===== src/rtl/pifo_pop_ctrl.sv =====
`default_nettype none
// +--------------------------------------------------------------------------+
// | Module      : pifo_pop_ctrl                                              |
// | Description : Pop-side PIFO client. Round-robin picks the next output    |
// |               port, issues pop_0/oprt_0 and matches each PIFO response   |
// |               (POP_LAT cycles later) to its port for the egress stream.  |
// |               Per-port credits plus one-outstanding-pop-per-port keep    |
// |               the PIFO and the egress queues from being over-popped.     |
// | Option      : PIFO_POP_STATS_EN adds the stat_pops/stat_deqs/stat_empty  |
// |               32-bit wrapping event counters.                            |
// | Revision    : 1.0  initial release                                       |
// +--------------------------------------------------------------------------+
module pifo_pop_ctrl #(
  parameter int NUMPORT = 4,
  parameter int BITPORT = 8,
  parameter int BITPRIO = 16,
  parameter int BITDATA = 32,
  parameter int POP_LAT = 2,
  parameter int CREDITS = 4
) (
  input  logic               clk,
  input  logic               rst,            // asynchronous, active-low
  input  logic               enable,
  input  logic [NUMPORT-1:0] port_nonempty,
  input  logic [NUMPORT-1:0] cred_ret,
  output logic               pop_0,
  output logic [BITPORT-1:0] oprt_0,
  input  logic               ovld_0,
  input  logic [BITPRIO-1:0] opri_0,
  input  logic [BITDATA-1:0] odout_0,
  output logic               deq_vld,
  output logic [BITPORT-1:0] deq_port,
  output logic [BITPRIO-1:0] deq_prio,
  output logic [BITDATA-1:0] deq_data,
  output logic               cred_err
`ifdef PIFO_POP_STATS_EN
  ,
  output logic [31:0]        stat_pops,
  output logic [31:0]        stat_deqs,
  output logic [31:0]        stat_empty
`endif
);

  localparam int              PW        = (NUMPORT > 1) ? $clog2(NUMPORT) : 1;
  localparam int              CW        = $clog2(CREDITS + 1);
  localparam logic [CW-1:0]   CRED_MAX  = CW'(CREDITS);
  localparam logic [PW-1:0]   LAST_PORT = PW'(NUMPORT - 1);

  logic [CW-1:0]      credit_q [NUMPORT];
  logic [CW-1:0]      credit_d [NUMPORT];
  logic [NUMPORT-1:0] err_set;
  logic [NUMPORT-1:0] inflight_q, inflight_d;
  logic [NUMPORT-1:0] elig;
  logic [PW-1:0]      rr_ptr_q;
  logic               grant_vld;
  logic [PW-1:0]      grant_port;
  logic [PW-1:0]      pop_port_q;
  logic [POP_LAT-1:0] tag_vld_q;
  logic [PW-1:0]      tag_port_q [POP_LAT];
  logic               resp_vld;
  logic [PW-1:0]      resp_port;
  logic               resp_empty;

  // Response tag and eligibility; a port whose response lands this cycle is
  // treated as no longer in flight so it can be re-granted immediately.
  always_comb begin
    resp_vld   = tag_vld_q[POP_LAT-1];
    resp_port  = tag_port_q[POP_LAT-1];
    resp_empty = resp_vld & ~ovld_0;
    for (int p = 0; p < NUMPORT; p++) begin
      elig[p] = enable & port_nonempty[p] & (credit_q[p] != '0) &
                ~(inflight_q[p] & ~(resp_vld && (resp_port == PW'(p))));
    end
  end

  // Round-robin scan of eligible ports starting at the pointer.
  always_comb begin
    logic [PW-1:0] scan;
    grant_vld  = 1'b0;
    grant_port = '0;
    scan       = rr_ptr_q;
    for (int i = 0; i < NUMPORT; i++) begin
      if (!grant_vld && elig[scan]) begin
        grant_vld  = 1'b1;
        grant_port = scan;
      end
      scan = (scan == LAST_PORT) ? '0 : scan + 1'b1;
    end
  end

  // In-flight bookkeeping: the response clears first so a same-cycle grant wins.
  always_comb begin
    inflight_d = inflight_q;
    if (resp_vld)  inflight_d[resp_port]  = 1'b0;
    if (grant_vld) inflight_d[grant_port] = 1'b1;
  end

  // Credit next-state: grant -1, egress return +1, empty-response restore +1,
  // saturating at CREDITS with an overflow flag.
  always_comb begin
    logic [CW+1:0] sum;
    sum     = '0;
    err_set = '0;
    for (int p = 0; p < NUMPORT; p++) begin
      sum = {2'b00, credit_q[p]}
          + (CW+2)'(cred_ret[p])
          + (CW+2)'(resp_empty && (resp_port == PW'(p)))
          - (CW+2)'(grant_vld && (grant_port == PW'(p)));
      if (sum > {2'b00, CRED_MAX}) begin
        credit_d[p] = CRED_MAX;
        err_set[p]  = 1'b1;
      end else begin
        credit_d[p] = sum[CW-1:0];
      end
    end
  end

  // Registered pop issue, tag pipeline, credits and the dequeue stream.
  always_ff @(posedge clk or negedge rst) begin
    if (!rst) begin
      pop_0      <= 1'b0;
      oprt_0     <= '0;
      pop_port_q <= '0;
      rr_ptr_q   <= '0;
      inflight_q <= '0;
      tag_vld_q  <= '0;
      cred_err   <= 1'b0;
      deq_vld    <= 1'b0;
      deq_port   <= '0;
      deq_prio   <= '0;
      deq_data   <= '0;
      for (int k = 0; k < POP_LAT; k++) tag_port_q[k] <= '0;
      for (int p = 0; p < NUMPORT; p++) credit_q[p] <= CRED_MAX;
    end else begin
      pop_0 <= grant_vld;
      if (grant_vld) begin
        oprt_0     <= BITPORT'(grant_port);
        pop_port_q <= grant_port;
        rr_ptr_q   <= (grant_port == LAST_PORT) ? '0 : grant_port + 1'b1;
      end
      tag_vld_q[0]  <= pop_0;
      tag_port_q[0] <= pop_port_q;
      for (int k = 1; k < POP_LAT; k++) begin
        tag_vld_q[k]  <= tag_vld_q[k-1];
        tag_port_q[k] <= tag_port_q[k-1];
      end
      inflight_q <= inflight_d;
      for (int p = 0; p < NUMPORT; p++) credit_q[p] <= credit_d[p];
      cred_err <= cred_err | (|err_set);
      deq_vld  <= resp_vld & ovld_0;
      if (resp_vld & ovld_0) begin
        deq_port <= BITPORT'(resp_port);
        deq_prio <= opri_0;
        deq_data <= odout_0;
      end
    end
  end

`ifdef PIFO_POP_STATS_EN
  // Free-running event counters, wrapping modulo 2^32.
  always_ff @(posedge clk or negedge rst) begin
    if (!rst) begin
      stat_pops  <= '0;
      stat_deqs  <= '0;
      stat_empty <= '0;
    end else begin
      if (grant_vld)         stat_pops  <= stat_pops + 32'd1;
      if (resp_vld & ovld_0) stat_deqs  <= stat_deqs + 32'd1;
      if (resp_empty)        stat_empty <= stat_empty + 32'd1;
    end
  end
`endif

endmodule
`default_nettype wire


===== config.mk =====
export PLATFORM = ihp-sg13g2
export DESIGN_NAME = pifo_pop_ctrl
export DESIGN_NICKNAME = d
export VERILOG_FILES = /design/src/rtl/pifo_pop_ctrl.sv
export SDC_FILE = /design/constraint.sdc
export NUM_CORES = 1
export LEC_CHECK = 0
export BUFFER_PORTS_ARGS = -buffer_cell sg13g2_buf_1
export CAP_MARGIN = 25
export CORE_AREA = 20 20 138 141
export DETAILED_ROUTE_END_ITERATION = 10
export DIE_AREA = 0 0 158 161
export PLACE_DENSITY_LB_ADDON = 0.05
export SLEW_MARGIN = 15
export SYNTH_ARGS = -nofsm -noshare
export SYNTH_HDL_FRONTEND = slang
export SYNTH_SLANG_ARGS = --single-unit

===== constraint.sdc =====
create_clock -name clk -period 2.25 [get_ports clk]
set_input_delay 0.225 -clock clk [delete_from_list [all_inputs] [get_ports clk]]
set_output_delay 0.225 -clock clk [all_outputs]
set_load 0.005 [all_outputs]

Yosys cells after proc, flatten, opt, wreduce, memory -nomap -nowiden
Cells that the tools add are included.

Register bits after elaboration: 79. Latch bits: 0. Bits in writable memories: 0. ROM bits: 0. Output and inout bits: 67. Memories: 0.

Add/sub/neg operators: 16. $mul: 0. Div/mod/pow operators: 0. $lt $le $gt $ge: 12. Equal/unequal tests: 9. Shift-type cells: 0. Multiplexer cells: 34. Bitwise operators: 31. Reduce and logical (&&, ||, !) cells: 27.

Operators by type and width (count): adder 4 x 1 -> 5 bit (4); > comparator 5 x 3 -> 1 bit (second input constant) (4); subtractor 5 x 1 -> 5 bit (4); bitwise AND 1 bit (18); < comparator 2 x 3 -> 1 bit (second input constant) (6); logical AND 1 bit (17); adder 3 x 1 -> 4 bit (4); 2-to-1 mux 2 bit (8); == test 2 bit (second input constant) (7); 2-to-1 mux 1 bit (14); 2-to-1 mux 3 bit (4); nonzero test 3 bit (4); inverter 1 bit (9); adder 2 x 1 -> 2 bit (second input constant) (4); binary-select mux 1 bit (select 2 bit) (4); 2-to-1 mux 4 bit (2); bitwise AND 4 bit (1); demux 1 bit (select 2 bit) (2); == test 2 x 1 -> 1 bit (second input constant) (2); greater-or-equal comparator 2 x 1 -> 1 bit (second input constant) (2); zero test 2 bit (2); inverter 4 bit (1); bitwise OR 4 bit (1); OR reduction 4 bit (1); 2 further kinds (4).

Depth between registers and ports, before layout
Gate-level depths: netlist of run 1.

Depth in word-level cells: 25. Mapped depth: 11. Gate-level depth less buffers: 7.

Worst setup path after synthesis of run 1
Ideal clock, no wire load.

Kind: register -> register. From: register tag_port_q, in the netlist resp_port[1]. To: register credit_q[7] in the netlist's numbering. Arrival time: 1342 ps. Required time: 2115 ps. Slack: 773 ps. Stages on the path, launching flop included: 11. Period minus slack after synthesis: 1477 ps. Cell sequence: dfrbpq_1 -> buf_16 -> nand3_1 -> a221oi_1 -> buf_4 -> a21o_2 -> a221oi_1 -> buf_4 -> o21ai_1 -> a221oi_1 -> nor4_2.

RTL lines: start: declaration (RTL line 59) `logic [PW-1:0] tag_port_q [POP_LAT];`; start signal: indexed assignment (RTL line 145) `tag_port_q[k] <= tag_port_q[k-1];`; end: declaration (RTL line 49) `logic [CW-1:0] credit_q [NUMPORT];`.

Final worst setup path of run 1
From: register tag_port_q, in the netlist resp_port[0]. To: register cred_err.

Longest elaborated chain between the ends: 25. Elaborated cells between the ends (all ways): 76. Those cells by class: add/sub: 8; order compare: 4; eq/ne: 6; mux: 20; bitwise: 17; reduce/logical: 21.

Ends and longest elaborated chain: == test 2 x 1 -> 1 bit (tied with other cells) (RTL line 72, 107); logical AND 1 bit (RTL line 72) `~(inflight_q[p] & ~(resp_vld && (resp_port == PW'(p))));`; inverter 1 bit (RTL line 72); bitwise AND 1 bit (RTL line 72); inverter 1 bit (RTL line 72); bitwise AND 1 bit (RTL line 71) `elig[p] = enable & port_nonempty[p] & (credit_q[p] != '0) &`; binary-select mux 1 bit (select 2 bit) (RTL line 83) `if (!grant_vld && elig[scan]) begin`; 2-to-1 mux 1 bit (implied by the code) (RTL line 83); [9 not listed]; 2-to-1 mux 2 bit (RTL line 83); == test 2 x 1 -> 1 bit (tied with other cells) (RTL line 108) `- (CW+2)'(grant_vld && (grant_port == PW'(p)));`; logical AND 1 bit (RTL line 108); subtractor 5 x 1 -> 5 bit (RTL line 108); > comparator 5 x 3 -> 1 bit (RTL line 109) `if (sum > {2'b00, CRED_MAX}) begin`; 2-to-1 mux 1 bit (RTL line 109); OR reduction 4 bit (*) (RTL line 149) `cred_err <= cred_err | (|err_set);`; bitwise OR 1 bit (*) (RTL line 149); end signal: assignment (RTL line 149); end: declaration (RTL line 35) `output logic cred_err`.

Mark *: on every way between the ends. The rest lies on a longest branch, timed or not. The select of a mux whose other input is x is not followed. A chain may end at the register's enable or synchronous reset.

==> impl_metrics.toml, run 1 <==
[run_status]
outcome = "finished with violations"
failed_checks = "fanout limit"

[place]
gp_congestion = 0.498
port-buffer-count = 114
dp_hpwl_um = 12000
pre_cts_ws_ps = 273

[global_routing]
grt.total_usage = 0.0796
grt-ovfl-total = 0
grt_pass1_wl_um = 22900
grt_pass1_vias = 3423
antenna_found_initial = 0
grt_max_degree = 17

[route]
finalWirelength_um = 14800
wl_metal4_um = 303
num_vias = 3373
wl_metal3_um = 6300
drcViolationCount = 0
drt_iter0_markers = 233
wl_metal2_um = 8240
drtAntennaViolNets = 0
wl_per_cell_um = 27.4
drt_pass1_iterations = 4
via_per_inst = 6.23

[clocking]
cts_setup_buffers = 0
cts_hold_buffers = 0
clk_latency_ps = 340
clockBufferDepth = 2
cts_buffers = 17
htree_levels = 4
cts_root_buf = "buf_4"
tritoncts = "built"
clk_pin_slew_worst_paths_ps = 30
clock_sinks = 79
cts_resized = 0

[timing]
setup_viol = 0
whs_ps = 78.1
max_slew_margin = 0.809
rsz0062_at_grt = "false"
setup-tns-final_ps = 0
fanout_violations = 1
hold_viol_final = 0
post-route-period-util = 0.888
worst_clock_skew_ps = 9.41
fmax_mhz = 501
layout_min_cycle_time_ps = 2000
maxSlewViolCount = 0
worst_slack_ps = 253
worst_pin_slew_ps = 479

[floorplanning]
num_rows = 31
start_util = 0.558
die_h_um = 161
tap-cell-count = 0
design.core.area_um2 = 13800
die_area_um2 = 25400
io-pin-count = 127
die_w_um = 158

[power_and_ir_drop]
p_leak_nw = 371
powerDensity_nw_per_um2 = 632
irDropWorstVdd_v = 0.00912
power_mw = 5.46

[final_layout]
final_nets = 602
fillCellCount = 699
drive_gt1_frac = 0.0425
area_growth_syn_to_layout_pct = 12.3
diodes = 0

[critical_path]
crit_buf_inv = 1
worstSetupPathType = "reg -> reg"
critPathArrivalTime_ps = 2200
cp_cell_sequence = "nand3b_1 -> a221oi_1 -> a21o_1 -> a221oi_1 -> buf_1 -> a21oi_1 -> a221oi_1 -> nand4_1"
path_max_fanout = 8
slowest_stage = "a221oi_1"
ff2ff_setup_slack_ps = 250
cp_top_family = "compound AO/OA/AOI/OAI gates"
worstPathRequired_ps = 2450
cp_common_cell = "a221oi_1"
slowest_delay_ps = 420
start_kind = "register"
end_kind = "register"

[hold_path]
worstHoldPathType = "in -> reg"

[yosys]
synth_warnings = 1
ys_ff_latch = 79
syn_avg_cell_area_um2 = 18.5
synth_cell_types = 34
ys_seq_area_frac = 0.503
syn-cell-area_um2 = 7690
postSynthCellCount = 417

[flow_run]
max_cap_violations = 0
## registers in the layout (all words and copies together) (netlist names)
register    cells
deq_prio       16
deq_data       32
deq_vld         1
deq_port        2
pop_0           1
credit_q       12
rr_ptr_q        2
tag_port_q      2
tag_vld_q       2
pop_port_q      2
cred_err        1
inflight_q      4
resp_port       2
## metrics by stage
stage	utilization	std cells	cell area, um^2
2_1_floorplan	-	428	7770
4_1_cts	0.627	541	8640
6_report	0.627	541	8640
3_5_place_dp	0.598	523	8250
3_3_place_gp	0.598	523	8250
5_1_grt	0.627	541	8640
## layout by cell type (no fill, tap or decap)
master,netlist,layout
and2_1,10,10
or2_1,9,9
xnor2_1,10,10
buf_1,27,145
nand3b_1,8,8
a21o_2,1,1
a21o_1,12,12
nor3_1,6,6
nand2_1,35,35
tielo,1,12
and4_1,1,1
and3_1,2,2
nor2_2,2,2
dfrbpq_1,79,79
a21oi_2,1,1
nor4_1,2,2
or4_1,1,1
nand2b_1,9,9
nand3_1,12,12
nand4_1,3,3
a22oi_1,2,2
nor2b_1,5,5
or2_2,1,1
o21ai_1,29,29
buf_8,3,16
nor2_1,25,25
nor4_2,1,1
a221oi_1,26,26
inv_1,11,12
buf_4,11,1
a21oi_1,13,13
mux2_1,50,50
## final timing paths
kind                                         startpoint                 endpoint  depth (start not counted)
worst min-delay path                         odout_0[8]  deq_data[8]$_DFFE_PN0P_                          2
worst max register to register   resp_port[0]$_DFF_PN0_       cred_err$_DFF_PN0_                          8
max in group asynchronous                           rst  deq_data[3]$_DFFE_PN0P_                          3
worst max-delay path             resp_port[0]$_DFF_PN0_       cred_err$_DFF_PN0_                          8
min in group asynchronous                           rst    credit_q[7]$_DFF_PN0_                          1
worst min register to register  tag_port_q[3]$_DFF_PN0_   resp_port[1]$_DFF_PN0_                          0
## where the power goes
part	internal [mW]	total, mW	switching (mW)
combinational	0.746	1.47	0.723
clock	0.537	0.888	0.351
sequential	2.81	3.11	0.293
## synthesized netlist by cell type (all sizes together)
| library cell | number | share of area |
|---|---|---|
| a21o | 13 | 0.022 |
| a21oi | 14 | 0.017 |
| a221oi | 26 | 0.049 |
| a22oi | 2 | 0.0028 |
| and2 | 10 | 0.012 |
| and3 | 2 | 0.0033 |
| and4 | 1 | 0.0019 |
| buf | 50 | 0.075 |
| dfrbpq | 79 | 0.50 |
| inv | 11 | 0.0078 |
| mux2 | 50 | 0.12 |
| nand2 | 35 | 0.033 |
| nand2b | 9 | 0.011 |
| nand3 | 12 | 0.014 |
| nand3b | 8 | 0.013 |
| nand4 | 3 | 0.0042 |
| nor2 | 27 | 0.026 |
| nor2b | 5 | 0.0059 |
| nor3 | 6 | 0.0071 |
| nor4 | 3 | 0.0057 |
| o21ai | 29 | 0.034 |
| or2 | 10 | 0.012 |
| or4 | 1 | 0.0019 |
| tielo | 1 | 0.00094 |
| xnor2 | 10 | 0.019 |
## worst reg2reg max path, delay by kind of cell, from the launching register on
kind / cells / stage delay (ps)
and+or+nand+nor: 2 / 270
buffers and inverters: 1 / 240
AOI/OAI and AO/OA: 5 / 1140
DFF: 1 / 240
## metal layers
metal | part of all wire | vias to the layer above | global-route usage
Metal5 | 0 | - | 0
Metal4 | 0.020 | 0 | 0
Metal3 | 0.42 | 80 | 0.116
Metal2 | 0.55 | 1535 | 0.212
Metal1 | - | 1758 | -
## cells by family (layout without fill, tap and decap cells)
kind of cell / Yosys count / after routing / synth area share
AND/OR/NAND/NOR: 132 / 132 / 0.151
AO/OA/AOI/OAI: 84 / 84 / 0.125
flip-flops: 79 / 79 / 0.503
buffers and inverters: 61 / 174 / 0.0832
multiplexers: 50 / 50 / 0.118
XOR/XNOR: 10 / 10 / 0.0189
other: 1 / 12 / 0.000943
## area by class of cell
class,instances,area [um^2],share of cell area
sequential,79,3870,0.448
multi-input combinational,276,3180,0.368
timing repair buffer,145,1050,0.122
clock buffer,17,392,0.0453
tie,12,87.1,0.0101
inverter,11,59.9,0.00693
clock inverter,1,5.44,0.000630
Power figures use the tool's default switching activity.
==> run 2, diff against run 1 <==
BUFFER_PORTS_ARGS = default   (was -buffer_cell sg13g2_buf_1)
DONT_BUFFER_PORTS = 1   (was default)
GPL_ROUTABILITY_DRIVEN = 0   (was default)
==> run 2 against run 1 <==
- the run still ends with fanout limit unresolved
- sequential cell count stayed put
- register-to-register slack better by 40 ps
- clock skew shrank 5.2 ps
- clock power up 0.8%
- cell count fell by 19%
- non-clock buffer count decreased by 102
- global-route usage fell by 0.66 points
- critical endpoint is now credit_q[5]$_DFF_PN1_
==> impl_metrics.toml, run 2 (synthesis results as in run 1) <==
[critical_path]
worstSetupPathType = "reg -> reg"
critPathArrivalTime_ps = 2140
start_kind = "register"
end_kind = "register"
worstPathRequired_ps = 2440
path_max_fanout = 7

[flow_run]
max_cap_violations = 0

[final_layout]
layout_common_cells = "dfrbpq_1, mux2_1, nand2_1, o21ai_1, a221oi_1"
area_growth_syn_to_layout_pct = 5.54
final_nets = 500
fin_cells = 439
largest_reg_flops = 32
top_register = "deq_data"
drive_gt1_frac = 0.0524
diodes = 0
final_common_cell = "dfrbpq_1"
fin_area_um2 = 8120
top_regs = "deq_data (32), deq_prio (16), credit_q (12)"

[timing]
setup_viol = 0
fmax_mhz = 511
setup-tns-final_ps = 0
worst_clock_skew_ps = 4.22
rsz0062_at_grt = "false"
worst_slack_ps = 295
worst_pin_slew_ps = 475
max_slew_margin = 0.810
post-route-period-util = 0.869
whs_ps = 3.74
fanout_violations = 1
maxSlewViolCount = 0
hold_viol_final = 0
layout_min_cycle_time_ps = 1960

[global_routing]
grt_max_degree = 80
grt-ovfl-total = 0
grt_pass1_vias = 2940
grt.total_usage = 0.0730
metal4_usage = 0
antenna_found_initial = 0
grt_util_metal3 = 0.111
grt_pass1_wl_um = 20700
grt_busiest_layer = "Metal2"
metal2_usage = 0.188

[route]
drtAntennaViolNets = 0
wl_metal4_um = 288
wl_metal3_um = 6220
drcViolationCount = 0
drt_pass1_iterations = 4
wl_metal2_um = 7990
via_per_inst = 7.07
finalWirelength_um = 14500
drt_iter0_markers = 187
wl_per_cell_um = 33.0
num_vias = 3103

[clocking]
cts_resized = 0
tritoncts = "built"
cts_buffers = 17
clockBufferDepth = 2
clk_latency_ps = 330
htree_levels = 4
clk_pin_slew_worst_paths_ps = 30
cts_root_buf = "buf_4"
clock_sinks = 79

[place]
placed_cell_area_um2 = 7330
pre_cts_ws_ps = 324
dp_hpwl_um = 10600
port-buffer-count = 0
dp_cells = 397

[hold_path]
worstHoldPathType = "in -> async"

[floorplanning]
die_area_um2 = 25400
io-pin-count = 127
die_h_um = 161
start_util = 0.558
tap-cell-count = 0
design.core.area_um2 = 13800
die_w_um = 158
num_rows = 31

[power_and_ir_drop]
pwr-share-clk = 0.170
irDropWorstVdd_v = 0.00630
p_sw_frac = 0.247
switching_power_mw = 1.30
internal-power_mw = 3.97
p_seq_frac = 0.609
p_leak_nw = 409
powerDensity_nw_per_um2 = 649
p_comb_frac = 0.221

[run_status]
outcome = "finished with violations"
failed_checks = "fanout limit"
## run 2: path summary, 6_finish.rpt
path	startpoint	endpoint	slack (ps)	depth (start not counted)
setup / recovery	tag_vld_q[1]$_DFF_PN0_	credit_q[5]$_DFF_PN1_	290	7
hold reg to reg	tag_port_q[2]$_DFF_PN0_	resp_port[0]$_DFF_PN0_	200	0
max in group asynchronous	rst	tag_port_q[3]$_DFF_PN0_	2180	0
hold / removal	rst	credit_q[4]$_DFF_PN0_	4	0
setup reg to reg	tag_vld_q[1]$_DFF_PN0_	credit_q[5]$_DFF_PN1_	290	7
min in group clk	odout_0[28]	deq_data[28]$_DFFE_PN0P_	30	1
## run 2: timing repair
| action | 4_1_cts | 5_1_grt |
|---|---|---|
| hold buffers | 0 | 24 |
| setup buffers | 0 | 0 |
| endpoints found under the hold margin | 0 | 24 |
## run 2: final cells by class
cell class / count / area, um^2
clock buffers: 17 / 392
clock inverters: 1 / 5.44
fillers: 687 / 5660
inverters: 11 / 59.9
multi-input cells: 276 / 3180
flip-flops and latches: 79 / 3870
tie cells: 12 / 87.1
repair buffers: 43 / 530
## run 2: stage by stage
stage / power [mW] / utilization
floorplan: 4.22 / -
global placement: 4.35 / 0.532
detailed placement: 4.36 / 0.532
CTS: 5.27 / 0.561
global route: 5.54 / 0.589
finish: 5.27 / 0.589
## run 2: worst max-delay path: stages, from the launching register on
cell and delay [ps]:
dfrbpq_1 250, nand3_1 160, a221oi_1 440, a221oi_1 260, o21ai_1 330, or2_2 180, o21ai_1 60, a221oi_1 140
## run 2: layer usage
metal,up-vias,share of wire
Metal1,1544,-
Metal2,1491,0.55
Metal3,64,0.43
Metal4,4,0.020
Metal5,-,0.00090
## run 2: power groups by stage
stage	Combinational, mW	Sequential [mW]	Clock, mW
final	1.17	3.21	0.895
after floorplan	1.21	3.01	0
after CTS	1.13	3.23	0.917
after detailed placement	1.12	3.24	0
after global routing	1.29	3.28	0.969
after global placement	1.11	3.23	0
==> run 3, diff against run 2 <==
clock period = 2.45 ns   (was 2.25 ns; I/O delays follow)
==> run 3 against run 2 <==
- the run still ends with fanout limit unresolved
- combinational power fell by 11%
- via count fell by 5.1%
- clock skew rose by 3.1 ps
==> impl_metrics.toml, run 3 (synthesis results as in run 1) <==
[run_status]
outcome = "finished with violations"
failed_checks = "fanout limit"

[power_and_ir_drop]
powerDensity_nw_per_um2 = 621
p_leak_nw = 427
power_mw = 4.79
irDropWorstVdd_v = 0.00679

[critical_path]
worstSetupPathType = "reg -> reg"
end_kind = "register"
start_kind = "register"
crit_buf_inv = 1
path_max_fanout = 8
worstPathRequired_ps = 2640
cp_common_cell = "a221oi_1"
slowest_delay_ps = 490
cp_top_family = "compound AO/OA/AOI/OAI gates"
critPathArrivalTime_ps = 2240
cp_cell_sequence = "nand3_1 -> a221oi_1 -> a21o_2 -> a221oi_1 -> buf_1 -> o21ai_1 -> a221oi_1 -> nor4_2"
slowest_stage = "a221oi_1"

[final_layout]
largest_reg_flops = 32
drive_gt1_frac = 0.0558
final_common_cell = "dfrbpq_1"
final_nets = 473
fin_cells = 412
fin_area_um2 = 7710
top_register = "deq_data"
diodes = 0
fillCellCount = 720
top_regs = "deq_data (32), deq_prio (16), credit_q (12)"
layout_common_cells = "dfrbpq_1, mux2_1, nand2_1, o21ai_1, a221oi_1"
area_growth_syn_to_layout_pct = 0.165

[floorplanning]
die_h_um = 161
io-pin-count = 127
num_rows = 31
tap-cell-count = 0
start_util = 0.558
design.core.area_um2 = 13800
die_area_um2 = 25400
die_w_um = 158

[timing]
fanout_violations = 1
rsz0062_at_grt = "false"
max_slew_margin = 0.790
fmax_mhz = 489
worst_clock_skew_ps = 7.37
layout_min_cycle_time_ps = 2040
maxSlewViolCount = 0
whs_ps = 20.8
worst_pin_slew_ps = 526
post-route-period-util = 0.834
setup_viol = 0
setup-tns-final_ps = 0
hold_viol_final = 0

[flow_run]
max_cap_violations = 0

[clocking]
clockBufferDepth = 2
cts_buffers = 17
clock_sinks = 79
clk_pin_slew_worst_paths_ps = 30
cts_resized = 0
cts_hold_buffers = 0
tritoncts = "built"
htree_levels = 4
cts_root_buf = "buf_4"
cts_setup_buffers = 0
clk_latency_ps = 330

[route]
drcViolationCount = 0
drtAntennaViolNets = 0
drt_pass1_iterations = 4
via_per_inst = 7.15
num_vias = 2946
wl_per_cell_um = 33.2
drt_iter0_markers = 191
finalWirelength_um = 13700

[global_routing]
antenna_found_initial = 0
grt-ovfl-total = 0
grt.total_usage = 0.0725
grt_pass1_wl_um = 20600
grt_max_degree = 80
grt_pass1_vias = 2905

[hold_path]
worstHoldPathType = "in -> async"

[place]
port-buffer-count = 0
dp_cells = 394
dp_hpwl_um = 10500
placed_cell_area_um2 = 7310
run 3: path summary, 6_finish.rpt:
path                       cells past startpoint  slack (ps)               startpoint                 endpoint
min reg2reg                                    0         200  tag_port_q[3]$_DFF_PN0_   resp_port[1]$_DFF_PN0_
max                                            8         410   resp_port[1]$_DFF_PN0_    credit_q[7]$_DFF_PN0_
max reg2reg                                    8         410   resp_port[1]$_DFF_PN0_    credit_q[7]$_DFF_PN0_
max in group asynchronous                      0        2340                      rst  deq_data[6]$_DFFE_PN0P_
min in group clk                               1          40               odout_0[2]  deq_data[2]$_DFFE_PN0P_
min                                            0          20                      rst    credit_q[4]$_DFF_PN0_
run 3: layer usage:
layer	global-route usage	up-vias	routed length [um]
Metal4	0	2	258
Metal3	0.111	52	6080
Metal1	-	1493	-
Metal2	0.186	1399	7290
Metal5	0	-	42
run 3: power by group:
part	internal (mW)	switching, mW
clock	0.492	0.318
combinational	0.541	0.498
sequential	2.59	0.350
total	3.62	1.17
run 3: final cells by class:
cell class              count  area [um^2]  share of cell area
clock buffers              17          392              0.0508
clock inverters             1         5.44            0.000706
inverters                  11         59.9             0.00777
multi-input cells         276         3180               0.412
flip-flops and latches     79         3870               0.502
tie cells                  12         87.1              0.0113
repair buffers             16          116              0.0151
run 3: metrics by stage:
stage / util / worst slack, ps
3_3_place_gp: 0.530 / 536
2_1_floorplan: - / 973
3_5_place_dp: 0.530 / 466
5_1_grt: 0.559 / 272
4_1_cts: 0.559 / 465
6_report: 0.559 / 407
run 3: worst reg2reg max path, stage by stage, from the launching register on:
cell and delay, ps:
dfrbpq_1 260, nand3_1 160, a221oi_1 490, a21o_2 200, a221oi_1 130, buf_1 180
o21ai_1 200, a221oi_1 150, nor4_2 150
